## src/rtl/rv_alu_thread_arb.sv

```systemverilog
// rv_alu_thread_arb
//
// Shares one rv_alu_v instance between NTHREADS hardware threads. A round-robin
// arbiter picks one requesting thread per cycle. Its operation is registered onto
// the ALU inputs (stage 1). The ALU result is captured one cycle later into a
// back-pressured response register (stage 2). Each thread can have at most one
// operation in flight, so every thread gets its results back in order.
//
// Ports
//   clk, rst                 clock (rising edge), synchronous active-high reset
//   req_valid[NTHREADS]      per-thread request
//   req_ready[NTHREADS]      one-hot grant (combinational)
//   req_opcode/funct3/funct7 packed per-thread op fields (7/3/7 bits each)
//   req_op1/req_op2          packed per-thread 32-bit operands
//   alu_opcode..alu_op2      registered stage-1 fields driving the ALU
//   alu_rez                  combinational ALU result
//   rsp_valid/rsp_ready      response handshake
//   rsp_tid/rsp_data         thread id and captured result of the response
//   busy[NTHREADS]           thread has an operation in flight

module rv_alu_thread_arb #(
    parameter int NTHREADS = 4,
    parameter int TIDW     = $clog2(NTHREADS)
) (
    input  logic                   clk,
    input  logic                   rst,
    input  logic [NTHREADS-1:0]    req_valid,
    output logic [NTHREADS-1:0]    req_ready,
    input  logic [7*NTHREADS-1:0]  req_opcode,
    input  logic [3*NTHREADS-1:0]  req_funct3,
    input  logic [7*NTHREADS-1:0]  req_funct7,
    input  logic [32*NTHREADS-1:0] req_op1,
    input  logic [32*NTHREADS-1:0] req_op2,
    output logic [6:0]             alu_opcode,
    output logic [2:0]             alu_funct3,
    output logic [6:0]             alu_funct7,
    output logic [31:0]            alu_op1,
    output logic [31:0]            alu_op2,
    input  logic [31:0]            alu_rez,
    output logic                   rsp_valid,
    input  logic                   rsp_ready,
    output logic [TIDW-1:0]        rsp_tid,
    output logic [31:0]            rsp_data,
    output logic [NTHREADS-1:0]    busy
);

    logic                s1_valid;
    logic [TIDW-1:0]     s1_tid;
    logic [TIDW-1:0]     last;

    logic                s2_load;
    logic                s1_free;
    logic [NTHREADS-1:0] rsp_fire;
    logic [NTHREADS-1:0] elig;
    logic [NTHREADS-1:0] grant;
    logic [TIDW-1:0]     grant_tid;
    logic                accept;
    logic [TIDW-1:0]     idx;

    logic [6:0]          sel_opcode;
    logic [2:0]          sel_funct3;
    logic [6:0]          sel_funct7;
    logic [31:0]         sel_op1;
    logic [31:0]         sel_op2;

    // S2 takes S1 whenever the response slot is empty or being drained this
    // cycle; S1 can then accept a new op in the same cycle.
    assign s2_load = s1_valid & (~rsp_valid | rsp_ready);
    assign s1_free = ~s1_valid | s2_load;

    // A thread retiring this cycle may re-issue immediately, so its busy bit
    // does not block eligibility while its response fires.
    always_comb begin
        rsp_fire = '0;
        for (int i = 0; i < NTHREADS; i++) begin
            rsp_fire[i] = rsp_valid & rsp_ready & (rsp_tid == TIDW'(i));
        end
    end

    assign elig = req_valid & (~busy | rsp_fire);

    // Round-robin search starting just after the last granted thread. The
    // modulo keeps the search correct when NTHREADS is not a power of two.
    always_comb begin
        grant     = '0;
        grant_tid = '0;
        accept    = 1'b0;
        idx       = '0;
        if (s1_free) begin
            for (int k = 1; k <= NTHREADS; k++) begin
                idx = TIDW'((int'(last) + k) % NTHREADS);
                if (!accept && elig[idx]) begin
                    accept     = 1'b1;
                    grant[idx] = 1'b1;
                    grant_tid  = idx;
                end
            end
        end
    end

    assign req_ready = grant;

    // Field mux for the granted thread.
    always_comb begin
        sel_opcode = req_opcode[7*int'(grant_tid) +: 7];
        sel_funct3 = req_funct3[3*int'(grant_tid) +: 3];
        sel_funct7 = req_funct7[7*int'(grant_tid) +: 7];
        sel_op1    = req_op1[32*int'(grant_tid) +: 32];
        sel_op2    = req_op2[32*int'(grant_tid) +: 32];
    end

    // Stage 1: the alu_* registers only load on accept, so they keep their
    // last values while S1 is empty.
    always_ff @(posedge clk) begin
        if (rst) begin
            s1_valid   <= 1'b0;
            s1_tid     <= '0;
            last       <= TIDW'(NTHREADS - 1);
            alu_opcode <= '0;
            alu_funct3 <= '0;
            alu_funct7 <= '0;
            alu_op1    <= '0;
            alu_op2    <= '0;
        end else if (accept) begin
            s1_valid   <= 1'b1;
            s1_tid     <= grant_tid;
            last       <= grant_tid;
            alu_opcode <= sel_opcode;
            alu_funct3 <= sel_funct3;
            alu_funct7 <= sel_funct7;
            alu_op1    <= sel_op1;
            alu_op2    <= sel_op2;
        end else if (s2_load) begin
            s1_valid   <= 1'b0;
        end
    end

    // Stage 2: response register; fields are stable while stalled.
    always_ff @(posedge clk) begin
        if (rst) begin
            rsp_valid <= 1'b0;
            rsp_tid   <= '0;
            rsp_data  <= '0;
        end else if (s2_load) begin
            rsp_valid <= 1'b1;
            rsp_tid   <= s1_tid;
            rsp_data  <= alu_rez;
        end else if (rsp_ready) begin
            rsp_valid <= 1'b0;
        end
    end

    // Set wins over clear so a same-cycle retire and re-issue stays busy.
    always_ff @(posedge clk) begin
        if (rst) begin
            busy <= '0;
        end else begin
            busy <= (busy & ~rsp_fire) | grant;
        end
    end

endmodule

```

## config.mk

```make
export PLATFORM = asap7
export DESIGN_NAME = rv_alu_thread_arb
export DESIGN_NICKNAME = d
export VERILOG_FILES = /design/src/rtl/rv_alu_thread_arb.sv
export SDC_FILE = /design/constraint.sdc
export NUM_CORES = 1
export LEC_CHECK = 0
export BUFFER_PORTS_ARGS = -buffer_cell BUFx3_ASAP7_75t_R
export CAP_MARGIN = 15
export CORE_ASPECT_RATIO = 0.8
export CORE_MARGIN = 1
export CORE_UTILIZATION = 43
export CORNER = TC
export CTS_CLUSTER_DIAMETER = 5
export DETAILED_ROUTE_END_ITERATION = 8
export GPL_TIMING_DRIVEN = 0
export PLACE_DENSITY_LB_ADDON = 0.25
export SETUP_SLACK_MARGIN = 2.0
export SLEW_MARGIN = 15
export SYNTH_ARGS = -nofsm -noshare
export SYNTH_HDL_FRONTEND = slang
export SYNTH_SLANG_ARGS = --single-unit
export TNS_END_PERCENT = 5
```

## constraint.sdc

```tcl
# times in ps, capacitances in fF
create_clock -name clk -period 750 [get_ports clk]
set_clock_uncertainty 10 [all_clocks]
set_input_delay 0 -clock clk [delete_from_list [all_inputs] [get_ports clk]]
set_output_delay 0 -clock clk [all_outputs]
set_load 1 [all_outputs]
```

==> results <==
- For this configuration, the core starts out at a cell density of 43.7%.
- In the post-synthesis netlist, the biggest area contributors are DFFHQNx1, OA211x2, AO221x1, AND2x4, AND2x2.
- The kind of end point of the critical path is a flop.
- The H-tree was split into 4 levels.
- The clock-pin slew reported for the worst setup and hold paths after clock tree synthesis is 19 ps.
- The detailed-route vias per instance is 7.13.
- The M4 routed wirelength is 903 um.
- At the end of routability-driven placement, the weighted congestion stood at 0.611.
- The synthesized instance count is 1064.
- Clock latency on the worst-skew pair, taken at its later pin, is 86 ps.
- The overall die area is 377 um^2.
- The die is 17.6 um tall.
- The quantity of I/O buffers inserted on ports is 486.
- The all-layer global routing usage is 15.5%.
- 487 I/O pins were placed.
- The critical path startpoint category is a flop.
- The power density over the cells is 5050 nW/um^2.
- At the pin with the least slew margin, the transition time is 110 ps.
- The share of layout cells above drive strength 1 is 78.6%.
- The post-synth design cell area is 130 um^2.
- The number of warnings printed during yosys synthesis is 1.
- Setup repair after global routing left no endpoint under its margin.
- For this design the static power due to leakage is 234 nW.
- The number of antenna diodes in the final layout is 0.
- The mean instance size in the synthesized netlist is 0.122 um^2.
- The total M3 wirelength after detailed routing is 2880 um.
- After synthesis, the largest area contributor takes up 28.0% of total cell area.
- The via count of the routed design is 17300.
- The core region is 298 um^2.
- The number of clock sinks is 125.
- The flow ran to the end, and the final reports show no timing, DRC or antenna violations.
- The global-route wire length before repair is 7340 um.
- The standard-cell row count is 57.
- The first detailed-routing pass took 5 iterations.
- The register area share after synthesis is 28.0%.
- The detailed router used layers up to and including M7.
- The via count of the first global-routing pass is 14200.
- In this run the remaining antenna-violating nets after routing total 0.
- The layout has 1152 filler cells.
- The maximum number of pins on one net before global-route repair is 17.
- In the layout the commonest cells are BUFx2, BUFx3, OA211x2.
- For the worst setup path, the data arrival time is 540 ps.
- The final critical path takes up 62.8% of the cycle.
- The worst-case IR drop observed on VDD is 2.10 mV.
- The number of endpoints with negative hold slack in the final report is 0.
- The path type of the worst setup path is flop to flop.
- The highest fanout seen on the critical path is 10.
- In the routed design, unresolved DRC markers number 0.
- The number of standard cells in the final layout excluding fillers is 2432.
- After routing, the total negative slack on setup checks comes to 0 ps.
- The x dimension of the die is 21.5 um.
- After synthesis, the netlist uses 32 different library cells.
- Once the clock tree was built, the resizer swapped 0 gates to a different size.
- The top achievable clock speed is 2120 MHz.
- Counting tap cells, the placed design contains a total of 1664 instances.
- The number of setup buffers added after CTS is 0.
- The cell sitting at the root of the clock tree is a BUFx4.
- After synthesis the netlist holds a flip-flop and latch count of 125.
- In this run the deepest clock path goes through 2 buffers.
- The worst hold path belongs to the class input pin to flop.
- Compared with the post-synthesis result, the final layout area differs by 81.9%.
- The depth of the worst register-to-register path is 10.
- The library cell used most frequently in the layout, excluding fill and tap cells, is BUFx2.
- For this block, the initial DRC count from the detailed router was 440.
- The count of hold buffers inserted by post-cts repair is 342.
- The count of pins over their slew limit is 0.
- The wire length on M2 is 1790 um.
- The number of setup violations in the final report is 0.
- The CTS buffer count is 17.
- The net count after synthesis is 1427.
- Measured against its own limit, the worst slew margin works out to 65.6%.
- For this run the aggregate overflow at the end of global routing stands at 0.
- The detail-routed net length per standard cell is 2.45 um.
- Wires add up to 5950 um.
- Summed over all instances, the cell type with the most area after synthesis is DFFHQNx1.
- Along the worst hold path, the cell count comes to 6.
- TritonCTS built the clock tree.
- The final critical-path required period is 471 ps.
- The count of maximum capacitance violations is 0.
- For this run, the post-layout net count is 2668.
- At the worst endpoint, the required time is 820 ps.
- Once detailed placement completed, the half-perimeter wirelength came to 3490 um.
-- cell usage after synthesis, drive strengths merged --
cell / n
NOR2: 6
OAI21: 1
NAND3: 1
OA211: 197
OR4: 2
AO221: 83
AND2: 172
NAND2: 38
DFFHQN: 125
AOI22: 1
OAI22: 1
OA21: 86
BUF: 100
AO21: 15
AO31: 2
OR3: 83
AO22: 3
AOI21: 6
INV: 131
AND4: 4
AND3: 1
OR2: 5
AOI221: 1
-- flip-flops by register name (all words and copies together), names as in the netlist --
| signal | count |
|---|---|
| alu_funct3 | 3 |
| alu_funct7 | 7 |
| alu_op1 | 32 |
| alu_op2 | 32 |
| alu_opcode | 7 |
| busy | 4 |
| last | 2 |
| rsp_data | 32 |
| rsp_tid | 2 |
| rsp_valid | 1 |
| s1_tid | 2 |
| s1_valid | 1 |
-- worst max-delay path: stages (launching register included) --
cell	delay (ps)
DFFHQNx1	77
INVx3	18
OR4x1	53
AO21x1	39
AND4x2	33
AO21x1	58
BUFx2	50
OA211x2	45
AO221x1	33
BUFx2	22
BUFx2	19
-- path summary, 6_finish.rpt --
check                  start          end  slack [ps]
setup / recovery  rsp_tid[1]   alu_op1[3]         279
hold / removal    alu_rez[5]  rsp_data[5]           3
setup reg to reg  rsp_tid[1]   alu_op1[3]         279
hold reg to reg    s1_tid[1]    s1_tid[1]          65
-- where the power goes --
part	switching [mW]	leakage [nW]	total (mW)	internal [mW]
clock	0.111	8.12	0.236	0.125
combinational	0.277	197	0.673	0.396
sequential	0.0176	28.4	0.289	0.272
total	0.405	234	1.20	0.793
-- cell type report --
type	count	area (um^2)	area share [%]
Buffer	100	9.04	3.81
Clock buffer	19	4.01	1.69
Clock inverter	13	3.22	1.36
Inverter	131	5.80	2.45
Multi-Input combinational cell	708	79.0	33.3
Sequential cell	125	36.5	15.4
Tap cell	114	3.32	1.40
Timing Repair Buffer	1222	96.2	40.6
-- routing by layer --
| metal | vias to the layer above | track usage [%] |
|---|---|---|
| M1 | 6319 | - |
| M2 | 8778 | 32.1 |
| M4 | 381 | 8.04 |
| M6 | 8 | 0 |
| M3 | 1838 | 29.5 |
| M7 | - | 0 |
| M5 | 9 | 6.66 |
-- logic make-up (layout without fill, tap and decap cells) --
group	Yosys count	after routing	synth area share, %
simple gates	312	312	24.3
flops	125	125	28.0
buf+inv	231	1485	11.4
compound gates	396	396	36.3
-- metrics by stage --
| step | total power [mW] | utilization [%] | hold WS (ps) | setup WS [ps] | instance area, um^2 |
|---|---|---|---|---|---|
| after floorplan | 0.642 | - | -15.3 | 388 | 130 |
| after CTS | 1.10 | 69.8 | -49.6 | 318 | 208 |
| after detailed placement | 0.802 | 59.0 | 10.2 | 344 | 176 |
| after global placement | 0.800 | 59.0 | 9.77 | 346 | 176 |
| final | 1.20 | 79.5 | 2.89 | 279 | 237 |
| after global routing | 1.22 | 79.5 | -1.84 | 274 | 237 |
Power figures use the tool's default switching activity.
